<file path="src/rtl/div8x4_seq_if.sv">
// rtl/div8x4_seq_if.sv - start/done request and result bundle for the sequential divider (optional DIV_ZERO_FLAG_EN)
interface div8x4_seq_if #(
    parameter int DIVIDEND_W = 8,
    parameter int DIVISOR_W  = 4
);
    logic                  start;
    logic [DIVIDEND_W-1:0] dataa;
    logic [DIVISOR_W-1:0]  datab;
    logic [DIVIDEND_W-1:0] quotient;
    logic [DIVISOR_W-1:0]  remainder;
    logic                  busy;
    logic                  done;
`ifdef DIV_ZERO_FLAG_EN
    logic                  div_by_zero;
`endif

`ifdef DIV_ZERO_FLAG_EN
    modport master (output start, dataa, datab,
                    input  quotient, remainder, busy, done, div_by_zero);
    modport slave  (input  start, dataa, datab,
                    output quotient, remainder, busy, done, div_by_zero);
`else
    modport master (output start, dataa, datab,
                    input  quotient, remainder, busy, done);
    modport slave  (input  start, dataa, datab,
                    output quotient, remainder, busy, done);
`endif
endinterface

</file>
<file path="src/rtl/div8x4_seq.sv">
// rtl/div8x4_seq.sv - restoring divider, one quotient bit per clock; DIV_ZERO_FLAG_EN adds early div-by-zero exit
module div8x4_seq #(
    parameter int DIVIDEND_W = 8,
    parameter int DIVISOR_W  = 4
) (
    input  logic        clk,
    input  logic        reset,
    div8x4_seq_if.slave bus
);
    localparam int CW = (DIVIDEND_W > 1) ? $clog2(DIVIDEND_W) : 1;

    typedef enum logic {S_IDLE, S_CALC} state_t;

    state_t                r_state, w_state_nx;
    logic [DIVIDEND_W-1:0] r_dvd,  w_dvd_nx;    // dividend shifts out MSB-first, quotient shifts in at LSB
    logic [DIVISOR_W-1:0]  r_dsr,  w_dsr_nx;
    logic [DIVISOR_W-1:0]  r_part, w_part_nx;   // partial remainder, always < divisor after restore
    logic [CW-1:0]         r_cnt,  w_cnt_nx;
    logic [DIVIDEND_W-1:0] r_quot, w_quot_nx;
    logic [DIVISOR_W-1:0]  r_rem,  w_rem_nx;
    logic                  r_done, w_done_nx;
`ifdef DIV_ZERO_FLAG_EN
    logic                  r_zero, w_zero_nx;   // latched divisor==0 for the running op
    logic                  r_dz,   w_dz_nx;     // visible flag, updated only on completion
`endif

    logic [DIVISOR_W:0]    w_shift;
    logic [DIVISOR_W:0]    w_diff;
    logic                  w_ge;
    logic [DIVISOR_W-1:0]  w_part_step;
    logic [DIVIDEND_W-1:0] w_dvd_step;

    // One restoring step: bring in next dividend bit, subtract divisor if it fits.
    // A zero divisor always "fits", giving all-ones quotient and the low dividend bits as remainder.
    always_comb begin
        w_shift     = {r_part, r_dvd[DIVIDEND_W-1]};
        w_ge        = (w_shift >= {1'b0, r_dsr});
        w_diff      = w_shift - {1'b0, r_dsr};
        w_part_step = w_ge ? w_diff[DIVISOR_W-1:0] : w_shift[DIVISOR_W-1:0];
        w_dvd_step  = {r_dvd[DIVIDEND_W-2:0], w_ge};
    end

    // Next-state and datapath control.
    always_comb begin
        w_state_nx = r_state;
        w_dvd_nx   = r_dvd;
        w_dsr_nx   = r_dsr;
        w_part_nx  = r_part;
        w_cnt_nx   = r_cnt;
        w_quot_nx  = r_quot;
        w_rem_nx   = r_rem;
        w_done_nx  = 1'b0;
`ifdef DIV_ZERO_FLAG_EN
        w_zero_nx  = r_zero;
        w_dz_nx    = r_dz;
`endif
        case (r_state)
            S_IDLE: begin
                if (bus.start) begin
                    w_state_nx = S_CALC;
                    w_dvd_nx   = bus.dataa;
                    w_dsr_nx   = bus.datab;
                    w_part_nx  = '0;
                    w_cnt_nx   = CW'(DIVIDEND_W - 1);
`ifdef DIV_ZERO_FLAG_EN
                    w_zero_nx  = (bus.datab == '0);
`endif
                end
            end
            S_CALC: begin
`ifdef DIV_ZERO_FLAG_EN
                if (r_zero) begin
                    w_state_nx = S_IDLE;
                    w_quot_nx  = '1;
                    w_rem_nx   = '0;
                    w_done_nx  = 1'b1;
                    w_dz_nx    = 1'b1;
                    w_zero_nx  = 1'b0;
                end else
`endif
                begin
                    w_dvd_nx  = w_dvd_step;
                    w_part_nx = w_part_step;
                    w_cnt_nx  = r_cnt - CW'(1);
                    if (r_cnt == '0) begin
                        w_state_nx = S_IDLE;
                        w_quot_nx  = w_dvd_step;
                        w_rem_nx   = w_part_step;
                        w_done_nx  = 1'b1;
`ifdef DIV_ZERO_FLAG_EN
                        w_dz_nx    = 1'b0;
`endif
                    end
                end
            end
            default: w_state_nx = S_IDLE;
        endcase
    end

    // State and datapath registers; reset clears everything, including a run in progress.
    always_ff @(posedge clk or posedge reset) begin
        if (reset) begin
            r_state <= S_IDLE;
            r_dvd   <= '0;
            r_dsr   <= '0;
            r_part  <= '0;
            r_cnt   <= '0;
            r_quot  <= '0;
            r_rem   <= '0;
            r_done  <= 1'b0;
`ifdef DIV_ZERO_FLAG_EN
            r_zero  <= 1'b0;
            r_dz    <= 1'b0;
`endif
        end else begin
            r_state <= w_state_nx;
            r_dvd   <= w_dvd_nx;
            r_dsr   <= w_dsr_nx;
            r_part  <= w_part_nx;
            r_cnt   <= w_cnt_nx;
            r_quot  <= w_quot_nx;
            r_rem   <= w_rem_nx;
            r_done  <= w_done_nx;
`ifdef DIV_ZERO_FLAG_EN
            r_zero  <= w_zero_nx;
            r_dz    <= w_dz_nx;
`endif
        end
    end

    assign bus.quotient  = r_quot;
    assign bus.remainder = r_rem;
    assign bus.busy      = (r_state == S_CALC);
    assign bus.done      = r_done;
`ifdef DIV_ZERO_FLAG_EN
    assign bus.div_by_zero = r_dz;
`endif
endmodule
</file>
<file path="src/flat_wrapper.sv">
// flat-port wrapper written by rule: the top's interface ports become plain ports
module div8x4_seq_flat 
#(
    parameter int DIVIDEND_W = 8,
    parameter int DIVISOR_W  = 4
)
  (clk, reset, bus_start, bus_dataa, bus_datab, bus_quotient, bus_remainder, bus_busy, bus_done);
  div8x4_seq_if #(.DIVIDEND_W(DIVIDEND_W), .DIVISOR_W(DIVISOR_W)) bus_i ();
  input  logic clk;
  input  logic reset;
  input wire logic [$bits(bus_i.start)-1:0] bus_start;
  input wire logic [$bits(bus_i.dataa)-1:0] bus_dataa;
  input wire logic [$bits(bus_i.datab)-1:0] bus_datab;
  output wire logic [$bits(bus_i.quotient)-1:0] bus_quotient;
  output wire logic [$bits(bus_i.remainder)-1:0] bus_remainder;
  output wire logic [$bits(bus_i.busy)-1:0] bus_busy;
  output wire logic [$bits(bus_i.done)-1:0] bus_done;
  assign bus_i.start = bus_start;
  assign bus_i.dataa = bus_dataa;
  assign bus_i.datab = bus_datab;
  assign bus_quotient = bus_i.quotient;
  assign bus_remainder = bus_i.remainder;
  assign bus_busy = bus_i.busy;
  assign bus_done = bus_i.done;
  div8x4_seq #(.DIVIDEND_W(DIVIDEND_W), .DIVISOR_W(DIVISOR_W)) u_core (.clk(clk), .reset(reset), .bus(bus_i));
endmodule
</file>
<file path="config.mk">
export PLATFORM = ihp-sg13g2
export DESIGN_NAME = div8x4_seq_flat
export DESIGN_NICKNAME = d
export VERILOG_FILES = /design/src/rtl/div8x4_seq_if.sv /design/src/rtl/div8x4_seq.sv /design/src/flat_wrapper.sv
export SDC_FILE = /design/constraint.sdc
export NUM_CORES = 1
export LEC_CHECK = 0
export CAP_MARGIN = 20
export CELL_PAD_IN_SITES_DETAIL_PLACEMENT = 1
export CELL_PAD_IN_SITES_GLOBAL_PLACEMENT = 1
export CORE_MARGIN = 35
export CORE_UTILIZATION = 49
export CTS_CLUSTER_DIAMETER = 30
export CTS_CLUSTER_SIZE = 4
export DETAILED_ROUTE_END_ITERATION = 6
export DONT_BUFFER_PORTS = 1
export PLACE_DENSITY_LB_ADDON = 0.1
export SLEW_MARGIN = 20
export SYNTH_ARGS = -nofsm -noshare
export SYNTH_HDL_FRONTEND = slang
export SYNTH_SLANG_ARGS = --single-unit
</file>
<file path="constraint.sdc">
create_clock -name clk -period 1.2 [get_ports clk]
set_input_delay 0.18 -clock clk [delete_from_list [all_inputs] [get_ports clk]]
set_output_delay 0.18 -clock clk [all_outputs]
set_load 0.03 [all_outputs]
</file>
==> flow_summary.html, run 1 <==
<table>
<tr><th>Metric</th><th>Value</th></tr>
<tr><th colspan="2">Clock network</th></tr>
<tr><td>Number of clock buffers inserted by TritonCTS</td><td>9</td></tr>
<tr><td>TritonCTS clock tree</td><td>built</td></tr>
<tr><td>Clock sinks</td><td>33</td></tr>
<tr><td>Clock root buffer</td><td>buf_4</td></tr>
<tr><td>Depth of the CTS H-tree</td><td>3</td></tr>
<tr><td>Register clock-pin slew on the reported worst setup and hold paths</td><td>0.04 ns</td></tr>
<tr><td>Buffer depth of the longest clock path</td><td>2</td></tr>
<tr><td>Clock network latency to the later pin of the worst-skew pair</td><td>about 0.22 ns</td></tr>
<tr><th colspan="2">Pwr</th></tr>
<tr><td>VDD IR max</td><td>5150 µV</td></tr>
<tr><td>Pwr/cell area</td><td>1420 nW/µm²</td></tr>
<tr><td>Leakage dissipation</td><td>0.163 µW</td></tr>
<tr><th colspan="2">GRT</th></tr>
<tr><td>Number of antenna violations at the first check in global routing</td><td>0</td></tr>
<tr><td>Total grt overflow</td><td>0</td></tr>
<tr><td>Total track usage</td><td>4.20%</td></tr>
<tr><td>Via count of the first global-routing pass</td><td>1513</td></tr>
<tr><td>Largest net degree at the start of global routing</td><td>22</td></tr>
<tr><td>Global-route wire length before repair</td><td>roughly 10000 µm</td></tr>
<tr><th colspan="2">Worst hold path</th></tr>
<tr><td>Worst Hold Path Cells</td><td>2</td></tr>
<tr><td>Class of the worst hold path</td><td>input port to register</td></tr>
<tr><td>Terminating pin of the worst hold path</td><td>u_core.r_dsr[2]$_DFFE_PP0P_</td></tr>
<tr><td>Hold Startpoint</td><td>bus_datab[2]</td></tr>
<tr><th colspan="2">Cells and area</th></tr>
<tr><td>Multi-input combinational cell area</td><td>1340 µm²</td></tr>
<tr><td>Combined flip-flop and latch cell area</td><td>between 1500 and 2000 µm²</td></tr>
<tr><td>Number of nets in the layout</td><td>221</td></tr>
<tr><td>Signed area change from the synthesized netlist to the final layout</td><td>6.61%</td></tr>
<tr><td>Share of layout cells above drive strength 1</td><td>9.95%</td></tr>
<tr><td>Cell Count, Final, Fillers Out</td><td>around 210</td></tr>
<tr><td>Fillers</td><td>410</td></tr>
<tr><td>Diodes inserted</td><td>0</td></tr>
<tr><td>Final core utilization</td><td>between 50% and 60%</td></tr>
<tr><th colspan="2">Critical path</th></tr>
<tr><td>Crit path max-delay cell type</td><td>dfrbpq_1</td></tr>
<tr><td>FF-to-FF End</td><td>u_core.bus.remainder[0]$_DFFE_PP0P_</td></tr>
<tr><td>Launching element type of the critical path</td><td>register</td></tr>
<tr><td>Worst setup slack for register-to-register paths</td><td>about 0.073 ns</td></tr>
<tr><td>Critical Path Fanout Max</td><td>8</td></tr>
<tr><td>Depth of the worst register-to-register path</td><td>7</td></tr>
<tr><td>Setup crit end kind</td><td>register</td></tr>
<tr><td>Critical Path Max Stage Delay</td><td>about 0.27 ns</td></tr>
<tr><td>Reg2reg start</td><td>u_core.r_part[0]$_DFFE_PP0P_</td></tr>
<tr><td>Worst path required time</td><td>1.30 ns</td></tr>
<tr><td>Arrival @ worst endpoint</td><td>1.23 ns</td></tr>
<tr><td>Critical setup path kind</td><td>register to register</td></tr>
<tr><td>Series of cell instances along the critical path</td><td>nor2b_2, o21ai_1, o21ai_1, buf_8, buf_2, nand4_1, nand4_1</td></tr>
<tr><th colspan="2">Place</th></tr>
<tr><td>Final weighted congestion in routability-driven placement</td><td>approximately 0.49</td></tr>
<tr><td>Buffers on Ports</td><td>0</td></tr>
<tr><td>Detailed-placement wirelength estimate</td><td>between 5000 and 6000 µm</td></tr>
<tr><td>Placed insts</td><td>192</td></tr>
<tr><th colspan="2">Logic synthesis</th></tr>
<tr><td>Area of the mapped netlist</td><td>3180 µm²</td></tr>
<tr><td>Number of synthesis warnings</td><td>1</td></tr>
<tr><td>Cells after synthesis</td><td>184</td></tr>
<tr><td>Number of synthesized register bits</td><td>33</td></tr>
<tr><td>Dominant synthesized flop cell</td><td>dfrbpq_1</td></tr>
<tr><td>Post-Synthesis Net Count</td><td>approximately 200</td></tr>
<tr><td>Avg Inst Size Synth</td><td>around 17 µm²</td></tr>
<tr><td>Share of synthesized area occupied by flip-flops and latches</td><td>50.8%</td></tr>
<tr><td>Number of library cell types mapped by synthesis</td><td>30</td></tr>
<tr><th colspan="2">Die</th></tr>
<tr><td>Site Rows</td><td>20</td></tr>
<tr><td>Initial cell density of the core</td><td>52.5%</td></tr>
<tr><td>Total die area</td><td>22700 µm²</td></tr>
<tr><td>Horizontal die dimension</td><td>151 µm</td></tr>
<tr><td>Area inside the core boundary</td><td>6060 µm²</td></tr>
<tr><td>Overall die height</td><td>151 µm</td></tr>
<tr><td>Number of tap cells inserted</td><td>0</td></tr>
<tr><td>Number of top-level pins</td><td>29</td></tr>
<tr><th colspan="2">Detailed routing</th></tr>
<tr><td>Number of violations reported at the end of detailed-routing iteration 0</td><td>98</td></tr>
<tr><td>Total number of vias</td><td>1404</td></tr>
<tr><td>Routed via count divided by cell count</td><td>6.65</td></tr>
<tr><td>DRT Pass-1 Iters</td><td>4</td></tr>
<tr><td>Routed length per placed instance</td><td>32.4 µm</td></tr>
<tr><td>Number of remaining DRC errors</td><td>0</td></tr>
<tr><td>Number of nets with antenna violations after routing</td><td>0</td></tr>
<tr><td>Final Routed Wirelength</td><td>6830 µm</td></tr>
<tr><th colspan="2">STA</th></tr>
<tr><td>Slew of the pin with the lowest slew margin</td><td>about 0.27 ns</td></tr>
<tr><td>Count of final setup violators</td><td>0</td></tr>
<tr><td>Clock tree skew after final layout</td><td>0.00396 ns</td></tr>
<tr><td>Time the final worst path needs with I/O delays and setup</td><td>1.13 ns</td></tr>
<tr><td>Max-fanout violation count</td><td>0</td></tr>
<tr><td>Max-Slew Margin vs Limit</td><td>approximately nine tenths</td></tr>
<tr><td>Final setup TNS</td><td>0 ns</td></tr>
<tr><td>Final period util</td><td>a little over nine tenths</td></tr>
<tr><td>Hold Fails Final Rpt</td><td>0</td></tr>
<tr><td>Final count of pins violating max slew</td><td>0</td></tr>
<tr><td>Fmax</td><td>887 MHz</td></tr>
<tr><th colspan="2">Outcome</th></tr>
<tr><td>Status</td><td>finished, final reports clean</td></tr>
<tr><th colspan="2">Run</th></tr>
<tr><td>Number of violations of the max-capacitance limit</td><td>0</td></tr>
</table>
## state kept, by name (all words and copies together) (netlist names)
signal,cells
u_core.r_dsr,4
u_core.bus.remainder,4
u_core.bus.done,1
u_core.r_part,4
u_core.r_cnt,3
u_core.bus.quotient,8
u_core.r_dvd,8
u_core.bus.busy,1
## through the flow
stage          area [µm²]  setup slack, ns  hold slack [ns]  power [µW]
4_1_cts              3350          0.00724           0.0428        4760
6_report             3390           0.0727           0.0540        4810
3_3_place_gp         3180           0.0766            0.279        4040
2_1_floorplan        3180            0.209            0.270        3800
5_1_grt              3390         -0.00363           0.0427        5100
3_5_place_dp         3180           0.0173            0.283        4180
## logic make-up (layout without fill, tap and decap cells)
group	Yosys count	after routing	synth area share (%)
AND/OR/NAND/NOR	74	74	20.6
AO/OA/AOI/OAI	42	42	12.9
flip-flops	33	33	50.8
buffers and inverters	19	46	7.01
multiplexers	12	12	6.84
XOR/XNOR	4	4	1.82
## report_power, final
part           internal, µW  switching (µW)
combinational           712             836
sequential             2230             467
clock                   292             278
total                  3230            1580
## metal layers
metal | vias up | track usage, % | wire length, µm
Metal5 | - | 0 | 0
Metal4 | 0 | 0 | 168
Metal3 | 29 | 6.75 | 3000
Metal2 | 663 | 10.5 | 3660
Metal1 | 712 | - | -
## synthesized netlist by cell type, drive strengths merged, types with 5 or more instances
cell type | count | area [µm²]
nor3 | 5 | 45.4
o21ai | 19 | 172
a21oi | 14 | 127
nor2b | 13 | 122
nand4 | 5 | 54.4
nand3 | 6 | 54.4
mux2 | 12 | 218
nand2 | 20 | 145
inv | 8 | 56.2
dfrbpq | 33 | 1620
nand2b | 8 | 78.0
nor2 | 10 | 76.2
buf | 11 | 167
## layout make-up
type / count / share of cell area [%]
multi-input combinational: 132 / 39.6
inverter: 8 / 1.66
clock inverter: 7 / 1.12
timing repair buffer: 22 / 6.10
clock buffer: 9 / 3.85
sequential: 33 / 47.6
## worst max-delay path by stage
stage                                 start                                  end  slack [ns]
2_1_floorplan     u_core.bus.busy$_DFF_PP0_  u_core.bus.remainder[3]$_DFFE_PP0P_        0.21
3_3_place_gp   u_core.r_part[3]$_DFFE_PP0P_         u_core.r_part[0]$_DFFE_PP0P_        0.08
3_5_place_dp   u_core.r_part[3]$_DFFE_PP0P_         u_core.r_part[0]$_DFFE_PP0P_        0.02
4_1_cts        u_core.r_part[3]$_DFFE_PP0P_  u_core.bus.remainder[0]$_DFFE_PP0P_       0.007
5_1_grt        u_core.r_part[0]$_DFFE_PP0P_         u_core.r_part[0]$_DFFE_PP0P_      -0.004
6_report       u_core.r_part[0]$_DFFE_PP0P_  u_core.bus.remainder[0]$_DFFE_PP0P_        0.07
## what timing repair did
| item | 4_1_cts | 5_1_grt |
|---|---|---|
| gates resized for setup | 0 | 1 |
| setup endpoints to repair | 0 | 7 |
| hold buffers | 0 | 0 |
| setup buffers | 0 | 3 |
## worst max-delay path: cells and delay by family (launching register included)
| family | cells | cell delay (ns) |
|---|---|---|
| buffers and inverters | 2 | 0.21 |
| and+or+nand+nor | 3 | 0.35 |
| AOI/OAI and AO/OA | 2 | 0.17 |
| DFF | 1 | 0.27 |
## placed cells by master, fill, tap and decap left out, drive strengths merged
cell type,Yosys,routed
a21o,4,4
a21oi,14,14
a221oi,2,2
a22oi,3,3
and3,1,1
and4,1,1
buf,11,31
dfrbpq,33,33
inv,8,15
mux2,12,12
nand2,20,20
nand2b,8,8
nand3,6,6
nand4,5,5
nor2,10,10
nor2b,13,13
nor3,5,5
nor4,2,2
o21ai,19,19
or2,2,2
or3,1,1
xnor2,4,4
Note: power is estimated with default switching activity, not from simulation.
==> run 2: changes to the inputs <==
==> constraint.sdc (replaced) <==
create_clock -name clk -period 1.25 [get_ports clk]
set_input_delay 0.1875 -clock clk [delete_from_list [all_inputs] [get_ports clk]]
set_output_delay 0.1875 -clock clk [all_outputs]
set_load 0.03 [all_outputs]
==> flow_summary.html, run 2 (synthesized netlist as in run 1, its figures left out) <==
<table>
<tr><th>Metric</th><th>Value</th></tr>
<tr><th colspan="2">Outcome</th></tr>
<tr><td>Status</td><td>finished, final reports clean</td></tr>
<tr><th colspan="2">STA</th></tr>
<tr><td>Max-fanout violation count</td><td>0 (unchanged)</td></tr>
<tr><td>Time the final worst path needs with I/O delays and setup</td><td>1.16 ns (+0.0301 ns)</td></tr>
<tr><td>Slew of the pin with the lowest slew margin</td><td>0.275 ns (+0.00397 ns)</td></tr>
<tr><td>Max-Slew Margin vs Limit</td><td>89.0% (-0.16 points)</td></tr>
<tr><td>Final period util</td><td>92.6% (-1.3 points)</td></tr>
<tr><td>Clock tree skew after final layout</td><td>0.00426 ns (+0.000302 ns)</td></tr>
<tr><td>Fmax</td><td>864 MHz (-2.6%)</td></tr>
<tr><td>Final setup TNS</td><td>0 ns (unchanged)</td></tr>
<tr><td>Hold Fails Final Rpt</td><td>0 (unchanged)</td></tr>
<tr><td>RSZ-0062 raised after global routing</td><td>no</td></tr>
<tr><td>Count of final setup violators</td><td>0 (unchanged)</td></tr>
<tr><td>Final count of pins violating max slew</td><td>0 (unchanged)</td></tr>
<tr><th colspan="2">GRT</th></tr>
<tr><td>Via count of the first global-routing pass</td><td>1436 (-5.1%)</td></tr>
<tr><td>Number of antenna violations at the first check in global routing</td><td>0 (unchanged)</td></tr>
<tr><td>Largest net degree at the start of global routing</td><td>22 (unchanged)</td></tr>
<tr><td>Total track usage</td><td>3.90% (-0.30 points)</td></tr>
<tr><td>Global-route wire length before repair</td><td>9680 µm (-6.6%)</td></tr>
<tr><td>Total grt overflow</td><td>0 (unchanged)</td></tr>
<tr><th colspan="2">Critical path</th></tr>
<tr><td>Critical setup path kind</td><td>register to register</td></tr>
<tr><td>Critical Path Fanout Max</td><td>8 (unchanged)</td></tr>
<tr><td>Setup crit end kind</td><td>register</td></tr>
<tr><td>Arrival @ worst endpoint</td><td>1.26 ns (+0.03 ns)</td></tr>
<tr><td>Reg2reg start</td><td>u_core.r_cnt[0]$_DFFE_PP0P_</td></tr>
<tr><td>FF-to-FF End</td><td>u_core.bus.quotient[6]$_DFFE_PP0P_</td></tr>
<tr><td>Launching element type of the critical path</td><td>register</td></tr>
<tr><td>Worst setup slack for register-to-register paths</td><td>0.09 ns (+0.02 ns)</td></tr>
<tr><td>Worst path required time</td><td>1.35 ns (+0.05 ns)</td></tr>
<tr><td>Depth of the worst register-to-register path</td><td>4 (-3)</td></tr>
<tr><th colspan="2">Pwr</th></tr>
<tr><td>Pwr/cell area</td><td>1350 nW/µm² (-5.2%)</td></tr>
<tr><td>Leakage dissipation</td><td>0.167 µW (+2.2%)</td></tr>
<tr><td>VDD IR max</td><td>8550 µV (+66%)</td></tr>
<tr><th colspan="2">Clock network</th></tr>
<tr><td>Count of hold-fix buffers inserted at cts</td><td>0 (unchanged)</td></tr>
<tr><td>Buffer depth of the longest clock path</td><td>2 (unchanged)</td></tr>
<tr><td>Number of clock buffers inserted by TritonCTS</td><td>9 (unchanged)</td></tr>
<tr><td>Clock sinks</td><td>33 (unchanged)</td></tr>
<tr><td>Clock network latency to the later pin of the worst-skew pair</td><td>0.22 ns (about the same)</td></tr>
<tr><td>Post-cts gate resize count</td><td>0 (unchanged)</td></tr>
<tr><td>Postcts setup bufs</td><td>0 (unchanged)</td></tr>
<tr><td>Clock root buffer</td><td>buf_4</td></tr>
<tr><td>TritonCTS clock tree</td><td>built</td></tr>
<tr><td>Depth of the CTS H-tree</td><td>3 (unchanged)</td></tr>
<tr><td>Register clock-pin slew on the reported worst setup and hold paths</td><td>0.04 ns (about the same)</td></tr>
<tr><th colspan="2">Die</th></tr>
<tr><td>Overall die height</td><td>151 µm (unchanged)</td></tr>
<tr><td>Initial cell density of the core</td><td>52.5% (unchanged)</td></tr>
<tr><td>Area inside the core boundary</td><td>6060 µm² (unchanged)</td></tr>
<tr><td>Horizontal die dimension</td><td>151 µm (unchanged)</td></tr>
<tr><td>Site Rows</td><td>20 (unchanged)</td></tr>
<tr><td>Number of tap cells inserted</td><td>0 (unchanged)</td></tr>
<tr><td>Number of top-level pins</td><td>29 (unchanged)</td></tr>
<tr><td>Total die area</td><td>22700 µm² (unchanged)</td></tr>
<tr><th colspan="2">Worst hold path</th></tr>
<tr><td>Terminating pin of the worst hold path</td><td>u_core.r_dsr[2]$_DFFE_PP0P_</td></tr>
<tr><td>Class of the worst hold path</td><td>input port to register</td></tr>
<tr><td>Hold Startpoint</td><td>bus_datab[2]</td></tr>
<tr><td>Worst Hold Path Cells</td><td>2 (unchanged)</td></tr>
<tr><th colspan="2">Cells and area</th></tr>
<tr><td>Final core utilization</td><td>55.1% (-0.90 points)</td></tr>
<tr><td>Diodes inserted</td><td>0 (unchanged)</td></tr>
<tr><td>Signed area change from the synthesized netlist to the final layout</td><td>4.90%</td></tr>
<tr><td>Commonest cells after routing, fill and taps aside</td><td>dfrbpq_1 (33), nand2_1 (20), o21ai_1 (19), buf_1 (15)</td></tr>
<tr><td>Share of layout cells above drive strength 1</td><td>8.61% (-1.3 points)</td></tr>
<tr><td>Area of all placed cells without fillers</td><td>3340 µm² (-1.6%)</td></tr>
<tr><td>Number of nets in the layout</td><td>219 (-0.90%)</td></tr>
<tr><td>Most frequent standard cell in the layout excluding fill and tap cells</td><td>dfrbpq_1</td></tr>
<tr><th colspan="2">Place</th></tr>
<tr><td>Final weighted congestion in routability-driven placement</td><td>0.490 (-0.20%)</td></tr>
<tr><td>Buffers on Ports</td><td>0 (unchanged)</td></tr>
<tr><td>Post-Place Cell Area</td><td>3150 µm² (-0.91%)</td></tr>
<tr><td>Detailed-placement wirelength estimate</td><td>5000 µm (-5.7%)</td></tr>
<tr><th colspan="2">Detailed routing</th></tr>
<tr><td>Number of nets with antenna violations after routing</td><td>0 (unchanged)</td></tr>
<tr><td>Number of remaining DRC errors</td><td>0 (unchanged)</td></tr>
<tr><td>Routed length per placed instance</td><td>30.3 µm (-6.2%)</td></tr>
<tr><td>Final Routed Wirelength</td><td>6340 µm (-7.1%)</td></tr>
<tr><td>Total number of vias</td><td>1361 (-3.1%)</td></tr>
<tr><td>Number of violations reported at the end of detailed-routing iteration 0</td><td>72 (-27%)</td></tr>
<tr><td>Routed via count divided by cell count</td><td>6.51 (-2.1%)</td></tr>
<tr><td>DRT Pass-1 Iters</td><td>4 (unchanged)</td></tr>
<tr><th colspan="2">Run</th></tr>
<tr><td>Number of violations of the max-capacitance limit</td><td>0 (unchanged)</td></tr>
</table>
[run 2: metrics by stage]
stage,hold WS [ns],setup slack [ns],cells,power [µW]
finish,0.0740,0.0925,209,4490
global route,0.0775,0.0284,209,4760
CTS,0.0615,0.00622,207,4510
detailed placement,0.290,0.0539,191,3960
global placement,0.282,0.100,191,3880
floorplan,0.270,0.259,184,3650
[run 2: routing by layer]
metal / vias to the layer above / GRT usage [%] / routed length [µm]
Metal1: 705 / - / -
Metal3: 25 / 6.47 / 2820
Metal2: 631 / 9.46 / 3420
Metal4: 0 / 0 / 97
Metal5: - / 0 / 0
[run 2: where the power goes]
group | internal [µW] | switching, µW
sequential | 2140 | 448
clock | 280 | 259
combinational | 626 | 739
[run 2: area by class of cell]
type	count	area, µm²
sequential	33	1620
timing repair buffer	20	154
multi-input combinational	132	1340
fill	403	2720
clock buffer	9	131
clock inverter	7	38.1
inverter	8	56.2
[run 2: critical path, stage by stage, from the launching register on]
cell and delay, ns:
dfrbpq_1 0.23, nand2b_2 0.13, or3_1 0.22, buf_1 0.24, mux2_1 0.21
[run 2: worst max-delay path by stage]
stage,from,to,slack [ns],cells after the start
floorplan,u_core.bus.busy$_DFF_PP0_,u_core.bus.remainder[3]$_DFFE_PP0P_,0.26,8
detailed placement,u_core.r_part[3]$_DFFE_PP0P_,u_core.r_part[0]$_DFFE_PP0P_,0.05,6
finish,u_core.r_cnt[0]$_DFFE_PP0P_,u_core.bus.quotient[6]$_DFFE_PP0P_,0.09,4
global placement,u_core.r_part[3]$_DFFE_PP0P_,u_core.r_part[0]$_DFFE_PP0P_,0.10,6
global route,u_core.r_cnt[0]$_DFFE_PP0P_,u_core.bus.quotient[6]$_DFFE_PP0P_,0.03,4
CTS,u_core.r_part[3]$_DFFE_PP0P_,u_core.r_part[0]$_DFFE_PP0P_,0.006,6
==> run 3: changes to the inputs <==
--- a/config.mk
+++ b/config.mk
@@ -5,11 +5,12 @@
 export SDC_FILE = /design/constraint.sdc
 export NUM_CORES = 1
 export LEC_CHECK = 0
+export ABC_AREA = 1
 export CAP_MARGIN = 20
 export CELL_PAD_IN_SITES_DETAIL_PLACEMENT = 1
 export CELL_PAD_IN_SITES_GLOBAL_PLACEMENT = 1
-export CORE_MARGIN = 35
-export CORE_UTILIZATION = 49
+export CORE_MARGIN = 25
+export CORE_UTILIZATION = 48
 export CTS_CLUSTER_DIAMETER = 30
 export CTS_CLUSTER_SIZE = 4
 export DETAILED_ROUTE_END_ITERATION = 6
==> flow_summary.html, run 3 <==
<table>
<tr><th>Metric</th><th>Value</th></tr>
<tr><th colspan="2">Clock network</th></tr>
<tr><td>Post-cts gate resize count</td><td>0 (unchanged)</td></tr>
<tr><td>Clock network latency to the later pin of the worst-skew pair</td><td>0.22 ns (about the same)</td></tr>
<tr><td>Buffer depth of the longest clock path</td><td>2 (unchanged)</td></tr>
<tr><td>Register clock-pin slew on the reported worst setup and hold paths</td><td>0.04 ns (about the same)</td></tr>
<tr><td>Number of clock buffers inserted by TritonCTS</td><td>9 (unchanged)</td></tr>
<tr><td>Count of hold-fix buffers inserted at cts</td><td>0 (unchanged)</td></tr>
<tr><td>Postcts setup bufs</td><td>0 (unchanged)</td></tr>
<tr><td>Depth of the CTS H-tree</td><td>3 (unchanged)</td></tr>
<tr><td>Clock root buffer</td><td>buf_4</td></tr>
<tr><td>Clock sinks</td><td>33 (unchanged)</td></tr>
<tr><td>TritonCTS clock tree</td><td>built</td></tr>
<tr><th colspan="2">STA</th></tr>
<tr><td>Time the final worst path needs with I/O delays and setup</td><td>1.05 ns (-0.110 ns)</td></tr>
<tr><td>Max-Slew Margin vs Limit</td><td>88.5% (-0.50 points)</td></tr>
<tr><td>Final count of pins violating max slew</td><td>0 (unchanged)</td></tr>
<tr><td>Final Worst Setup Slack</td><td>0.203 ns (+0.110 ns)</td></tr>
<tr><td>RSZ-0062 raised after global routing</td><td>no</td></tr>
<tr><td>Slew of the pin with the lowest slew margin</td><td>0.287 ns (+0.0124 ns)</td></tr>
<tr><td>Count of final setup violators</td><td>0 (unchanged)</td></tr>
<tr><td>Hold Fails Final Rpt</td><td>0 (unchanged)</td></tr>
<tr><td>Fmax</td><td>955 MHz (+11%)</td></tr>
<tr><td>Final period util</td><td>83.8% (-8.8 points)</td></tr>
<tr><td>Max-fanout violation count</td><td>0 (unchanged)</td></tr>
<tr><td>Clock tree skew after final layout</td><td>0.00597 ns (+0.00171 ns)</td></tr>
<tr><td>Final setup TNS</td><td>0 ns (unchanged)</td></tr>
<tr><th colspan="2">Logic synthesis</th></tr>
<tr><td>Area of the mapped netlist</td><td>2700 µm² (-15%)</td></tr>
<tr><td>Number of synthesis warnings</td><td>1 (unchanged)</td></tr>
<tr><td>Post-Synthesis Net Count</td><td>171 (-14%)</td></tr>
<tr><td>Cells after synthesis</td><td>156 (-15%)</td></tr>
<tr><td>Post-synth top area cell</td><td>dfrbpq_1</td></tr>
<tr><td>Dominant synthesized flop cell</td><td>dfrbpq_1</td></tr>
<tr><td>Share of synthesized area occupied by flip-flops and latches</td><td>60.0% (+9.2 points)</td></tr>
<tr><td>Avg Inst Size Synth</td><td>17.3 µm² (about the same)</td></tr>
<tr><td>Cell types occupying the most area after synthesis</td><td>dfrbpq_1 (60%), nand2_1 (13%), nand3_1 (6.1%), mux2_1 (4.7%), nor2_1 (2.7%)</td></tr>
<tr><td>Number of synthesized register bits</td><td>33 (unchanged)</td></tr>
<tr><td>Cell types with the highest counts after synthesis</td><td>nand2_1 (49), dfrbpq_1 (33), nand3_1 (18)</td></tr>
<tr><td>Yosys top cell area share</td><td>60.0% (+9.2 points)</td></tr>
<tr><td>Number of library cell types mapped by synthesis</td><td>16 (-47%)</td></tr>
<tr><td>Dominant cell by count in the synthesized netlist</td><td>nand2_1</td></tr>
<tr><th colspan="2">Critical path</th></tr>
<tr><td>Launching element type of the critical path</td><td>register</td></tr>
<tr><td>Depth of the worst register-to-register path</td><td>5 (+1)</td></tr>
<tr><td>Launching element of the worst setup path</td><td>u_core.r_cnt[0]$_DFFE_PP0P_</td></tr>
<tr><td>Reg2reg start</td><td>u_core.r_cnt[0]$_DFFE_PP0P_</td></tr>
<tr><td>Critical Path Fanout Max</td><td>8 (unchanged)</td></tr>
<tr><td>End point of the critical path</td><td>u_core.bus.quotient[7]$_DFFE_PP0P_</td></tr>
<tr><td>Arrival @ worst endpoint</td><td>1.15 ns (-0.11 ns)</td></tr>
<tr><td>Worst path required time</td><td>1.35 ns (about the same)</td></tr>
<tr><td>Setup crit end kind</td><td>register</td></tr>
<tr><td>FF-to-FF End</td><td>u_core.bus.quotient[7]$_DFFE_PP0P_</td></tr>
<tr><td>Critical setup path kind</td><td>register to register</td></tr>
<tr><td>Worst setup slack for register-to-register paths</td><td>0.20 ns (+0.11 ns)</td></tr>
<tr><th colspan="2">Detailed routing</th></tr>
<tr><td>Total number of vias</td><td>1078 (-21%)</td></tr>
<tr><td>DRT Pass-1 Iters</td><td>4 (unchanged)</td></tr>
<tr><td>Routed via count divided by cell count</td><td>5.89 (-9.5%)</td></tr>
<tr><td>Routed length per placed instance</td><td>27.7 µm (-8.7%)</td></tr>
<tr><td>Number of nets with antenna violations after routing</td><td>0 (unchanged)</td></tr>
<tr><td>Detailed-routed wire length on Metal4</td><td>46 µm (-53%)</td></tr>
<tr><td>Wl on Metal2</td><td>2860 µm (-16%)</td></tr>
<tr><td>Metal3 wire length</td><td>2160 µm (-23%)</td></tr>
<tr><td>Number of violations reported at the end of detailed-routing iteration 0</td><td>94 (+31%)</td></tr>
<tr><td>Number of remaining DRC errors</td><td>0 (unchanged)</td></tr>
<tr><td>Final Routed Wirelength</td><td>5070 µm (-20%)</td></tr>
<tr><th colspan="2">Place</th></tr>
<tr><td>Detailed-placement wirelength estimate</td><td>4030 µm (-19%)</td></tr>
<tr><td>Worst slack at placement</td><td>0.205 ns (+0.151 ns)</td></tr>
<tr><td>Final weighted congestion in routability-driven placement</td><td>0.497 (+1.4%)</td></tr>
<tr><td>Placed insts</td><td>167 (-13%)</td></tr>
<tr><td>Buffers on Ports</td><td>0 (unchanged)</td></tr>
<tr><th colspan="2">Cells and area</th></tr>
<tr><td>Signed area change from the synthesized netlist to the final layout</td><td>9.35%</td></tr>
<tr><td>Cell Count, Final, Fillers Out</td><td>183 (-12%)</td></tr>
<tr><td>Multi-input combinational cell area</td><td>976 µm² (-27%)</td></tr>
<tr><td>Fillers</td><td>354 (-12%)</td></tr>
<tr><td>Final core utilization</td><td>55.2% (+0.089 points)</td></tr>
<tr><td>Commonest cells after routing, fill and taps aside</td><td>nand2_1 (49), dfrbpq_1 (33), nand3_1 (18), inv_1 (15), buf_1 (11)</td></tr>
<tr><td>Number of nets in the layout</td><td>193 (-12%)</td></tr>
<tr><td>Diodes inserted</td><td>0 (unchanged)</td></tr>
<tr><td>Combined flip-flop and latch cell area</td><td>1620 µm² (unchanged)</td></tr>
<tr><td>Most frequent standard cell in the layout excluding fill and tap cells</td><td>nand2_1</td></tr>
<tr><td>Share of layout cells above drive strength 1</td><td>10.9% (+2.3 points)</td></tr>
<tr><th colspan="2">GRT</th></tr>
<tr><td>Via count of the first global-routing pass</td><td>1206 (-16%)</td></tr>
<tr><td>Number of antenna violations at the first check in global routing</td><td>0 (unchanged)</td></tr>
<tr><td>Global-route wire length before repair</td><td>8080 µm (-17%)</td></tr>
<tr><td>Largest net degree at the start of global routing</td><td>9 (-59%)</td></tr>
<tr><td>Total track usage</td><td>4.85% (+0.94 points)</td></tr>
<tr><td>Total grt overflow</td><td>0 (unchanged)</td></tr>
<tr><th colspan="2">Worst hold path</th></tr>
<tr><td>Class of the worst hold path</td><td>input port to register</td></tr>
<tr><th colspan="2">Die</th></tr>
<tr><td>Number of tap cells inserted</td><td>0 (unchanged)</td></tr>
<tr><td>Number of top-level pins</td><td>29 (unchanged)</td></tr>
<tr><td>Area inside the core boundary</td><td>5340 µm² (-12%)</td></tr>
<tr><td>Site Rows</td><td>19 (-5.0%)</td></tr>
<tr><td>Initial cell density of the core</td><td>50.5% (-2.1 points)</td></tr>
<tr><td>Total die area</td><td>15600 µm² (-31%)</td></tr>
<tr><td>Horizontal die dimension</td><td>125 µm (-17%)</td></tr>
<tr><td>Overall die height</td><td>125 µm (-17%)</td></tr>
<tr><th colspan="2">Pwr</th></tr>
<tr><td>Leakage dissipation</td><td>0.149 µW (-11%)</td></tr>
<tr><td>Pwr/cell area</td><td>1440 nW/µm² (+6.7%)</td></tr>
<tr><td>VDD IR max</td><td>6090 µV (-29%)</td></tr>
<tr><th colspan="2">Outcome</th></tr>
<tr><td>Status</td><td>finished, final reports clean</td></tr>
<tr><th colspan="2">Run</th></tr>
<tr><td>Number of violations of the max-capacitance limit</td><td>0 (unchanged)</td></tr>
</table>
## run 3: cell count changes after synthesis, moves of 4 or more
cell,before,now
a21o_1,4,0
a21oi_1,14,7
buf_4,4,0
mux2_1,12,7
nand2_1,20,49
nand2b_1,7,3
nand3_1,6,18
nand4_1,5,0
nor2b_1,12,0
nor3_1,5,0
o21ai_1,19,5
## run 3: final cells by class
| class | count | share of cell area (%) |
|---|---|---|
| inverters | 11 | 2.22 |
| clock buffers | 9 | 4.43 |
| flip-flops and latches | 33 | 54.8 |
| multi-input cells | 109 | 33.1 |
| clock inverters | 7 | 1.29 |
| repair buffers | 14 | 4.12 |
## run 3: worst min path at each step
stage	cells after the start	to	startpoint
after floorplan	2	u_core.r_dsr[1]$_DFFE_PP0P_	u_core.r_dsr[1]$_DFFE_PP0P_
after global placement	2	u_core.r_dsr[1]$_DFFE_PP0P_	u_core.r_dsr[1]$_DFFE_PP0P_
after detailed placement	2	u_core.r_dsr[1]$_DFFE_PP0P_	u_core.r_dsr[1]$_DFFE_PP0P_
after CTS	2	u_core.r_dsr[3]$_DFFE_PP0P_	bus_datab[3]
after global routing	2	u_core.r_dsr[3]$_DFFE_PP0P_	bus_datab[3]
final	2	u_core.r_dvd[7]$_DFFE_PP0P_	bus_dataa[7]
## run 3: cells by family after synthesis
kind of cell / synth area share, %
AO/OA/AOI/OAI: 4.04
XOR/XNOR: 2.15
AND/OR/NAND/NOR: 25.3
flip-flops: 60.0
buffers and inverters: 3.84
multiplexers: 4.71
## run 3: worst max-delay path, stage by stage, from the launching register on
cell      delay, ns
dfrbpq_1       0.21
nor2_1         0.08
nand2_1        0.11
nor2_2         0.22
buf_8          0.15
mux2_1         0.16
## run 3: per-layer routing
metal | GRT usage (%) | part of all wire, % | vias up
Metal5 | 0 | 0 | -
Metal1 | - | - | 579
Metal3 | 7.40 | 43 | 9
Metal2 | 12.6 | 56 | 490
Metal4 | 0 | 0.91 | 0
## run 3: stage by stage
step           cell area (µm²)  power [µW]  hold WS (ns)
4_1_cts                   2950        4280        0.0813
3_3_place_gp              2780        3680         0.280
5_1_grt                   2950        4540        0.0743
6_report                  2950        4230        0.0891
3_5_place_dp              2780        3730         0.302
2_1_floorplan             2700        3390         0.270
## run 3: power by group
part           switching, µW  internal, µW  total (µW)
Combinational            631           488        1120
Clock                    261           280         541
Sequential               416          2160        2570
Total                   1310          2920        4230
